[config.mk]
export PLATFORM = asap7
export DESIGN_NAME = mc_control_fsm
export DESIGN_NICKNAME = d
export VERILOG_FILES = /design/src/rtl/mc_control_fsm.sv
export SDC_FILE = /design/constraint.sdc
export NUM_CORES = 1
export LEC_CHECK = 0
export BUFFER_PORTS_ARGS = -buffer_cell BUFx2_ASAP7_75t_R
export CAP_MARGIN = 40
export CORE_UTILIZATION = 44
export CORNER = BC
export CTS_CLUSTER_SIZE = 28
export DETAILED_ROUTE_END_ITERATION = 10
export PLACE_DENSITY = 0.68
export SLEW_MARGIN = 25
export SYNTH_ARGS = -nofsm -noshare
export SYNTH_HDL_FRONTEND = slang
export SYNTH_SLANG_ARGS = --single-unit
[constraint.sdc]
# times in ps, capacitances in fF
create_clock -name clk -period 220 [get_ports clk]
set_clock_uncertainty 10 [all_clocks]
set_input_delay 0 -clock clk [delete_from_list [all_inputs] [get_ports clk]]
set_output_delay 0 -clock clk [all_outputs]
set_load 5 [all_outputs]
[src/rtl/mc_control_fsm.sv]
// -----------------------------------------------------------------------------
// mc_control_fsm
//
// Multi-cycle sequencer for the MIPS datapath. A Moore FSM steps each
// instruction through fetch, decode, execute, memory and writeback and drives
// the shared ALU, the unified instruction/data memory port, the IR, the
// register file and the PC. Memory states stall on the mem_ready handshake.
// ALU function codes match the single-cycle control unit.
//
// Configuration macro:
//   MC_ILLEGAL_TRAP_EN  defined   : illegal opcode in DECODE -> HALT (trap=1,
//                                   all strobes 0, left only by rst)
//                       undefined : illegal opcode runs as a NOP
//                                   (DECODE -> FETCH), trap tied 0
//
// Ports:
//   clk        in   system clock, rising edge
//   rst        in   synchronous reset, active-high
//   inscod     in   opcode IR[31:26], valid from DECODE onward
//   alu_zero   in   ALU result == 0
//   alu_neg    in   ALU result sign bit
//   mem_ready  in   memory access completes this cycle
//   PCWrite    out  PC load enable (branch condition already resolved)
//   IorD       out  memory address select: 0 = PC, 1 = ALUOut
//   MemRead    out  memory read strobe
//   MemWrite   out  memory write strobe
//   IRWrite    out  IR load enable
//   Memtoreg   out  writeback source: 1 = MDR, 0 = ALUOut
//   RegDist    out  destination register: 1 = rd, 0 = rt
//   Regwrite   out  register-file write enable
//   ALUsrcA    out  ALU A operand: 0 = PC, 1 = rs
//   ALUsrcB    out  ALU B operand: 00 rt, 01 const 4, 10 imm, 11 imm<<2
//   ALUop      out  ALU function code
//   PCSource   out  PC source: 00 ALU result, 01 ALUOut, 10 jump target
//   busy       out  high in every state except FETCH
//   trap       out  illegal-opcode indication
//   dbg_state  out  current state code
// -----------------------------------------------------------------------------
module mc_control_fsm #(
    parameter int unsigned ST_W = 4
) (
    input  logic            clk,
    input  logic            rst,
    input  logic [5:0]      inscod,
    input  logic            alu_zero,
    input  logic            alu_neg,
    input  logic            mem_ready,
    output logic            PCWrite,
    output logic            IorD,
    output logic            MemRead,
    output logic            MemWrite,
    output logic            IRWrite,
    output logic            Memtoreg,
    output logic            RegDist,
    output logic            Regwrite,
    output logic            ALUsrcA,
    output logic [1:0]      ALUsrcB,
    output logic [3:0]      ALUop,
    output logic [1:0]      PCSource,
    output logic            busy,
    output logic            trap,
    output logic [ST_W-1:0] dbg_state
);

    typedef enum logic [3:0] {
        StFetch  = 4'd0,
        StDecode = 4'd1,
        StMemAdr = 4'd2,
        StMemRd  = 4'd3,
        StMemWb  = 4'd4,
        StMemWr  = 4'd5,
        StExecR  = 4'd6,
        StRwb    = 4'd7,
        StExecI  = 4'd8,
        StIwb    = 4'd9,
        StBranch = 4'd10,
        StJump   = 4'd11,
        StHalt   = 4'd12
    } state_e;

    localparam logic [5:0] OpRtype = 6'b000000;
    localparam logic [5:0] OpLw    = 6'b100011;
    localparam logic [5:0] OpSw    = 6'b101011;
    localparam logic [5:0] OpAddi  = 6'b001000;
    localparam logic [5:0] OpAndi  = 6'b001100;
    localparam logic [5:0] OpOri   = 6'b001101;
    localparam logic [5:0] OpSlti  = 6'b001010;
    localparam logic [5:0] OpBeq   = 6'b000100;
    localparam logic [5:0] OpBne   = 6'b000101;
    localparam logic [5:0] OpBgtz  = 6'b000111;
    localparam logic [5:0] OpJ     = 6'b000010;

    localparam logic [3:0] AluAdd  = 4'b0001;

    state_e     state_q;
    logic [5:0] op_q;     // opcode captured when leaving DECODE

    // Dispatch target out of DECODE for a given opcode.
    function automatic state_e decode_target(input logic [5:0] op);
        state_e nxt;
        case (op)
            OpRtype:                        nxt = StExecR;
            OpLw, OpSw:                     nxt = StMemAdr;
            OpAddi, OpAndi, OpOri, OpSlti:  nxt = StExecI;
            OpBeq, OpBne, OpBgtz:           nxt = StBranch;
            OpJ:                            nxt = StJump;
`ifdef MC_ILLEGAL_TRAP_EN
            default:                        nxt = StHalt;
`else
            default:                        nxt = StFetch;
`endif
        endcase
        return nxt;
    endfunction

    // State register plus opcode latch; next-state is resolved in place.
    always_ff @(posedge clk) begin
        if (rst) begin
            state_q <= StFetch;
            op_q    <= '0;
        end else begin
            case (state_q)
                StFetch: begin
                    if (mem_ready) state_q <= StDecode;
                end
                StDecode: begin
                    op_q    <= inscod;
                    state_q <= decode_target(inscod);
                end
                StMemAdr: state_q <= (op_q == OpLw) ? StMemRd : StMemWr;
                StMemRd: begin
                    if (mem_ready) state_q <= StMemWb;
                end
                StMemWb:  state_q <= StFetch;
                StMemWr: begin
                    if (mem_ready) state_q <= StFetch;
                end
                StExecR:  state_q <= StRwb;
                StRwb:    state_q <= StFetch;
                StExecI:  state_q <= StIwb;
                StIwb:    state_q <= StFetch;
                StBranch: state_q <= StFetch;
                StJump:   state_q <= StFetch;
`ifdef MC_ILLEGAL_TRAP_EN
                StHalt:   state_q <= StHalt;
`else
                StHalt:   state_q <= StFetch;
`endif
                default:  state_q <= StFetch;
            endcase
        end
    end

    // Moore outputs. FETCH strobes are qualified by mem_ready and the branch
    // PC load by the ALU flags; nothing looks at inscod directly.
    always_comb begin
        PCWrite  = 1'b0;
        IorD     = 1'b0;
        MemRead  = 1'b0;
        MemWrite = 1'b0;
        IRWrite  = 1'b0;
        Memtoreg = 1'b0;
        RegDist  = 1'b0;
        Regwrite = 1'b0;
        ALUsrcA  = 1'b0;
        ALUsrcB  = 2'b00;
        ALUop    = AluAdd;
        PCSource = 2'b00;
        trap     = 1'b0;

        case (state_q)
            StFetch: begin
                MemRead = 1'b1;
                ALUsrcB = 2'b01;
                IRWrite = mem_ready;
                PCWrite = mem_ready;
            end
            StDecode: begin
                ALUsrcB = 2'b11;
            end
            StMemAdr: begin
                ALUsrcA = 1'b1;
                ALUsrcB = 2'b10;
                ALUop   = (op_q == OpLw) ? 4'b1000 : 4'b0100;
            end
            StMemRd: begin
                MemRead = 1'b1;
                IorD    = 1'b1;
            end
            StMemWb: begin
                Regwrite = 1'b1;
                Memtoreg = 1'b1;
            end
            StMemWr: begin
                MemWrite = 1'b1;
                IorD     = 1'b1;
            end
            StExecR: begin
                ALUsrcA = 1'b1;
                ALUop   = 4'b0111;
            end
            StRwb: begin
                Regwrite = 1'b1;
                RegDist  = 1'b1;
            end
            StExecI: begin
                ALUsrcA = 1'b1;
                ALUsrcB = 2'b10;
                case (op_q)
                    OpAndi:  ALUop = 4'b0000;
                    OpOri:   ALUop = 4'b0010;
                    OpSlti:  ALUop = 4'b0011;
                    default: ALUop = AluAdd;
                endcase
            end
            StIwb: begin
                Regwrite = 1'b1;
            end
            StBranch: begin
                ALUsrcA  = 1'b1;
                PCSource = 2'b01;
                case (op_q)
                    OpBne: begin
                        ALUop   = 4'b0110;
                        PCWrite = ~alu_zero;
                    end
                    OpBgtz: begin
                        ALUop   = 4'b1001;
                        PCWrite = ~alu_zero & ~alu_neg;
                    end
                    default: begin
                        ALUop   = 4'b0101;
                        PCWrite = alu_zero;
                    end
                endcase
            end
            StJump: begin
                PCSource = 2'b10;
                PCWrite  = 1'b1;
            end
            StHalt: begin
`ifdef MC_ILLEGAL_TRAP_EN
                trap = 1'b1;
`endif
            end
            default: ;
        endcase
    end

    assign busy      = (state_q != StFetch);
    assign dbg_state = ST_W'(state_q);

endmodule

# Word-level counts from Yosys, hierarchy flattened
# Index checks and enable logic that the tools add are counted.
# op_classes
n_eq_ne	30
n_mux	22
bitwise	3
reduce_logical	12
# ops
operator	n
$eq A6 B4 Y1 const B	7
$eq A6 B3 Y1 const B	5
$pmux W4 S7	1
$pmux W4 S5	1
$eq A6 B6 Y1 const B	3
$eq A4 B3 Y1 const B	4
$eq A4 B4 Y1 const B	4
$mux W4	4
$pmux W4 S4	1
$pmux W2 S3	2
$eq A4 B2 Y1 const B	2
$mux W1	8
$pmux W4 S2	1
$reduce_or A2 Y1	4
$reduce_or A4 Y1	2
$eq A6 B2 Y1 const B	1
$logic_not A6 Y1	1
$ne A2 B2 Y1 const B	3
$reduce_or A3 Y1	2
$eq A4 B1 Y1 const B	1
$logic_not A4 Y1	1
$pmux W2 S2	1
$reduce_bool A4 Y1	1
$mux W3	1
other kinds (5)	6
# totals
ff_bits	10
inputBits	11
out_inout_bits	23
wordCells	69

# Longest topological paths before layout
# Gate-level depths: netlist of the first run.
# logic_depth
word_depth	4
ltp_mapped	7
mapped_depth_nobuf	6

# Worst setup path before layout of the first run
# No wires, ideal clock.
# synth_timing
path_kind	register to register
from	reg state_q[3] (netlist: dbg_state[3])
to	reg state_q[2] (netlist: dbg_state[2])
setup_ps	14.4
t_arrival_ps	161.0
required_time_ps	195.6
setup_slack_ps	34.6
stages_incl_launch_ff	8
cell_sequence	DFFHQNx1 > BUFx6f > AND3x1 > BUFx6f > NAND2x2 > OR5x1 > AND2x2 > AOI211x1
# synth_between
elab_chain_len	3
# synth_lines
item	line	source
start, declared	95	state_e state_q;
start signal, assigned	119	state_q <= StFetch;
start signal, assigned	124	if (mem_ready) state_q <= StDecode;
start signal, assigned	128	state_q <= decode_target(inscod);
$eq A4 B2 Y1, or another cell as far along	122	case (state_q)
$ne A2 B2 Y1 (no source line)	n/a	
$reduce_and A3 Y1 (no source line)	n/a	
# Parallel ways exist; a longest one is shown, timed or not.
# A chain may end at the register's enable or synchronous reset.

# Worst setup path in the final report of the first run
# layout_timing
from	reg state_q[0] (netlist: dbg_state[0])
to	out ALUop[0]
# layout_between
elab_chain_len	2
# layout_lines
item	line	source
$eq A4 B4 Y1, or another cell as far along	171	case (state_q)
$pmux W4 S4 (*)	171	
end, declared	58	output logic [3:0] ALUop,
# Every way passes the cells marked *; elsewhere a longest branch is shown, timed or not.

==> flow_summary.json, run 1 <==
{
  "synth_top_area_cell": "DFFHQNx1",
  "hold_path_end": "op_q[2]",
  "syn2layout_area_growth_pct": 33.5,
  "ios": 34,
  "critical_path.max_fanout": 6,
  "hpwlAfterDp_microns": 279,
  "initial_utilization_pct": 47.2,
  "holdPathStages": 3,
  "wire_per_inst_microns": 1.54,
  "yosysTopAreaCellShare_pct": 20.2,
  "synth.cell_area_sq_um": 14.5,
  "clock.fmax_mhz": 4670,
  "die_y_microns": 7.73,
  "dieArea_sq_um": 59.8,
  "first_pass_iters": 3,
  "hold_path.class": "in -> reg",
  "whs_ps": 1.62,
  "drc_errors": 0,
  "power_density_nw_per_um2": 34900,
  "worst-path-buf-inv": 2,
  "routed_wirelength_microns": 346,
  "finalCriticalPeriod_ps": 214,
  "switching_share_pct": 47.5,
  "antenna_cells": 0,
  "dr.first_iter.drc_count": 47,
  "cp_top_family": "simple AND/OR/NAND/NOR gates",
  "slew_headroom_pct": 83.4,
  "p_comb_share_pct": 68.4,
  "clkSlewWorstSetupHoldPaths_ps": 14,
  "portBuffers": 32,
  "synth-compound-area-share_pct": 30.7,
  "min_period_over_period_pct": 97.3,
  "coreArea_sq_um": 30.6,
  "ys_seq_area_share_pct": 20.2,
  "nNetsFinal": 196,
  "crit_path_end_kind": "primary output",
  "vias": 1381,
  "avgSynthCellArea_sq_um": 0.108,
  "power_frac_seq_pct": 23.7,
  "pwr-share-clk_pct": 7.9,
  "reg2reg_from": "dbg_state[3]",
  "path_cells": "INVx2 > OR4x1 > OR5x1 > AO221x1 > BUFx2",
  "gp_congestion": 0.476,
  "cts.sinks": 10,
  "maxCapViolCount": 0,
  "die_w_microns": 7.73,
  "grt_pass1_vias": 1292,
  "worst_r2r_path_depth": 5,
  "p_sw_uw": 320,
  "n_fill_cell": 185,
  "vias_per_cell": 6.17,
  "synth_comb_area_leader": "simple AND/OR/NAND/NOR gates",
  "synthCells": 134,
  "synth_xor_area_share_pct": 2.22,
  "yosysWarnings": 1,
  "grt-ovfl-total": 0,
  "cts_buffers": 3,
  "drive_gt1_share_pct": 48.9,
  "rsz0062_at_grt": "false",
  "root_buffer": "BUFx2",
  "cts-htree-levels": 1,
  "ys_ff_latch": 10,
  "arrival_ps": 204,
  "synth_fa_ha_area_share_pct": 0,
  "intPower_uw": 354,
  "min_from": "inscod[2]",
  "synth_fp_nets": 145,
  "clk_latency_ps": 29,
  "critical_path_class": "reg -> out",
  "tightest_slew_ps": 53.2,
  "cp_slowest_cell": "DFFHQNx2",
  "cts_tree": "built",
  "multi_input_area_sq_um": 9.89,
  "grt_pass1_wl_microns": 563,
  "finalSetupTns_ps": 0,
  "slew_violations": 0,
  "cts_buffer_depth": 2,
  "synth.distinct_cells": 28,
  "std_cell_rows": 20,
  "vdd_ir_drop_max_uv": 18800,
  "slowest_delay_ps": 52,
  "worst-r2r-setup-slack_ps": 34,
  "p_leak_uw": 0.0121,
  "start_kind": "register",
  "track_usage_pct": 7.33,
  "synth_simple_gate_area_share_pct": 35.4,
  "regArea_sq_um": 2.95,
  "status": "completed",
  "synth.area.top_cells": "DFFHQNx1, AO21x1, OA211x2",
  "ant_nets": 0,
  "r2r-end": "dbg_state[2]",
  "grt_max_degree": 11,
  "hold_viol": 0,
  "cp.required_ps": 210,
  "finalSetupViolations": 0
}
-- area by class of cell --
type | instances | area share (%)
Tap cell | 40 | 6.04
Multi-Input combinational cell | 97 | 51.2
Sequential cell | 10 | 15.3
Clock buffer | 4 | 1.74
Tie cell | 1 | 0.227
Timing Repair Buffer | 56 | 21.8
Inverter | 16 | 3.78
-- worst min-delay path: stages --
cell and delay (ps):
BUFx2 10, BUFx2 18, OA211x2 23
-- power by group through the flow --
stage          sequential [uW]  clock [uW]  combinational [uW]
2_1_floorplan              143           0                 372
3_3_place_gp               159           0                 450
3_5_place_dp               160           0                 452
4_1_cts                    157        54.0                 461
5_1_grt                    162        56.6                 477
6_report                   160        53.3                 460
-- kinds of logic after synthesis --
logic type	after synthesis
other	1
buffers and inverters	26
flip-flops	10
XOR/XNOR	2
AND/OR/NAND/NOR	55
AO/OA/AOI/OAI	40
-- how the worst max path moves through the flow --
| stage | from | endpoint | slack (ps) | cells after the start |
|---|---|---|---|---|
| 3_5_place_dp | dbg_state[3] | dbg_state[2] | 34 | 5 |
| 2_1_floorplan | dbg_state[3] | dbg_state[2] | 35 | 7 |
| 3_3_place_gp | dbg_state[3] | dbg_state[2] | 36 | 5 |
| 6_report | dbg_state[0] | ALUop[0] | 6 | 5 |
| 5_1_grt | dbg_state[0] | ALUop[0] | 0.04 | 5 |
| 4_1_cts | dbg_state[0] | ALUop[0] | 0.6 | 5 |
-- placed cells by master (no fill, tap or decap), drive strengths merged, types with 2 or more instances in the layout --
cell	n
OA21	4
DFFHQN	10
NOR2	7
INV	16
AND2	8
OR3	7
OR5	3
OAI21	2
AO221	2
AND5	2
AOI211	4
NAND2	9
OA211	10
OR4	5
AND3	11
AND4	2
BUF	60
AO21	16
-- through the flow --
| step | setup slack, ps | cell area, sq um | util (%) | cells | total power [uW] |
|---|---|---|---|---|---|
| finish | 5.99 | 19.3 | 63.0 | 224 | 673 |
| detailed placement | 33.5 | 17.8 | 58.0 | 204 | 612 |
| global placement | 35.9 | 17.8 | 58.0 | 204 | 609 |
| CTS | 0.563 | 19.3 | 63.0 | 224 | 672 |
| floorplan | 34.6 | 14.5 | - | 134 | 515 |
| global route | 0.0415 | 19.3 | 63.0 | 224 | 696 |
-- sequential cells by signal (all words and copies together) (netlist names) --
name	cells
dbg_state	4
op_q	6
-- synthesized netlist by cell type, drive strengths merged --
library cell,count
OR4,5
XNOR2,1
AND2,8
OR3,7
AO221,2
AND5,2
AND4,2
BUF,10
OR5,3
AOI211,4
OR2,1
AO21,16
AO32,1
OA21,4
AO22,1
OA211,10
NOR2,7
OAI21,2
XOR2,1
INV,16
NAND2,9
DFFHQN,10
AND3,11
TIELO,1
-- routing by layer --
| layer | up-vias | GRT usage, % | wire [microns] |
|---|---|---|---|
| M7 | - | 0 | 0 |
| M6 | 0 | 0 | 0 |
| M5 | 0 | 2.50 | 10 |
| M4 | 13 | 2.17 | 25 |
| M3 | 72 | 15.7 | 175 |
| M2 | 715 | 15.1 | 134 |
| M1 | 581 | - | - |
-- what timing repair did --
| item | 4_1_cts | 5_1_grt |
|---|---|---|
| setup buffers | 0 | 0 |
| hold buffers | 16 | 0 |
| hold endpoints to repair | 9 | 0 |
| setup endpoints to repair | 0 | 2 |
| gates resized for setup | 0 | 2 |
Power figures use the tool's default switching activity.
==> run 2, diff against run 1 <==
--- a/config.mk
+++ b/config.mk
@@ -16,3 +16,4 @@
 export SYNTH_ARGS = -nofsm -noshare
 export SYNTH_HDL_FRONTEND = slang
 export SYNTH_SLANG_ARGS = --single-unit
+export TNS_END_PERCENT = 1
==> constraint.sdc (replaced) <==
# times in ps, capacitances in fF
create_clock -name clk -period 220 [get_ports clk]
set_clock_uncertainty 10 [all_clocks]
set_input_delay 55 -clock clk [delete_from_list [all_inputs] [get_ports clk]]
set_output_delay 55 -clock clk [all_outputs]
set_load 5 [all_outputs]
==> flow_summary.json, run 2 (synthesis results as in run 1) <==
{
  "status": "complete, but fails checks",
  "violations": "negative setup slack",
  "final_cell_mix": "BUFx3, BUFx2, AO21x1",
  "arrival_ps": 183,
  "reg2reg_from": "dbg_state[1]",
  "min_from": "rst",
  "rsz0062_at_grt": "true",
  "grt-ovfl-total": 0,
  "cts-htree-levels": 1,
  "vdd_ir_drop_max_uv": 24800,
  "final_common_cell": "BUFx3",
  "vias_per_cell": 6.31,
  "grt_pass1_wl_microns": 587,
  "vias": 1426,
  "min_period_over_period_pct": 113,
  "largest_reg_flops": 6,
  "cp-startpoint": "dbg_state[0]",
  "power_density_nw_per_um2": 38200,
  "routed_wirelength_microns": 357,
  "clk_latency_ps": 29,
  "largest-register": "op_q",
  "cts_buffer_depth": 2,
  "dr.first_iter.drc_count": 34,
  "hold_path.class": "in -> reg",
  "timing.final.ws_setup_ps": -27.7,
  "dr.max_layer_used": "M5",
  "p_leak_uw": 0.0156,
  "antenna_cells": 0,
  "die_y_microns": 7.73,
  "root_buffer": "BUFx2",
  "maxCapViolCount": 0,
  "syn2layout_area_growth_pct": 46.7,
  "cts_buffers": 3,
  "n_fill_cell": 161,
  "hold_buffers": 0,
  "cts.sinks": 10,
  "die_w_microns": 7.73,
  "slew_violations": 0,
  "hold_viol": 0,
  "whs_ps": 25.7,
  "cts_tree": "built",
  "coreArea_sq_um": 30.6,
  "hpwlAfterDp_microns": 293,
  "ant_nets": 0,
  "critical_path.max_fanout": 3,
  "ios": 34,
  "finalInstanceArea_sq_um": 21.2,
  "cp.required_ps": 155,
  "drc_errors": 0,
  "std_cell_rows": 20,
  "wl_m4_microns": 35,
  "placed_area_sq_um": 18.9,
  "slew_headroom_pct": 89.3,
  "finalSetupTns_ps": -212,
  "initial_utilization_pct": 47.2,
  "first_pass_iters": 3,
  "tightest_slew_ps": 34.2,
  "start_kind": "register",
  "clock.fmax_mhz": 4040,
  "drive_gt1_share_pct": 52.2,
  "grt_max_degree": 12,
  "critical_path_class": "reg -> out",
  "multi_input_area_sq_um": 10.4,
  "grt_pass1_vias": 1348,
  "regArea_sq_um": 2.92,
  "clkSlewWorstSetupHoldPaths_ps": 15,
  "portBuffers": 32,
  "track_usage_pct": 7.50,
  "wl_m2_microns": 136,
  "wire_per_inst_microns": 1.58,
  "wl_m3_microns": 175,
  "gp_congestion": 0.476,
  "nNetsFinal": 198,
  "finalSetupViolations": 14,
  "crit_path_end_kind": "primary output",
  "dieArea_sq_um": 59.8,
  "finalCriticalPeriod_ps": 248
}
[run 2: cell count changes in the layout (fill, tap and decap cells not counted), sizes merged]
cell  before  now
BUF       60   62
[run 2: final timing paths]
| kind | end | slack (ps) | cells after the start |
|---|---|---|---|
| max reg2reg | dbg_state[2] | 23 | 7 |
| max | ALUop[0] | -28 | 5 |
| min reg2reg | op_q[4] | 45 | 2 |
| min | dbg_state[3] | 26 | 2 |
[run 2: what timing repair did]
item	4_1_cts	5_1_grt
cloned	0	0
pin swaps	6	13
gates resized for setup	19	25
setup buffers	5	2
setup endpoints to repair	15	18
[run 2: layout make-up]
| cell class | count | area share, % |
|---|---|---|
| tap | 40 | 5.50 |
| timing repair buffer | 58 | 26.3 |
| multi-input combinational | 97 | 48.9 |
| sequential | 10 | 13.7 |
| tie | 1 | 0.206 |
| inverter | 16 | 3.78 |
| clock buffer | 4 | 1.58 |
[run 2: where the power goes]
part | internal, uW | switching [uW] | total [uW]
sequential | 115 | 24.4 | 139
combinational | 313 | 304 | 618
clock | 29.2 | 24.6 | 53.8
total | 457 | 353 | 810
[run 2: per-layer routing]
metal	vias to the layer above	global-route usage (%)
M1	585	-
M2	747	16.4
M3	84	15.3
M4	10	2.45
M5	0	2.15
M6	0	0
M7	-	0
[run 2: worst max-delay path, stage by stage (launching register included)]
cell and delay (ps):
DFFHQNx1 47, INVx3 7, OR4x1 31, OR5x1 28, AO221x2 25, BUFx6f 14
[run 2: stage by stage]
stage          setup WS (ps)  power, uW  util [%]  cells
6_report               -27.7        810      69.3    226
5_1_grt                -32.3        836      69.3    226
4_1_cts                -27.7        742      65.4    224
3_5_place_dp           -2.43        650      61.6    215
3_3_place_gp          -0.222        646      61.6    215
2_1_floorplan          -6.09        521         -    134
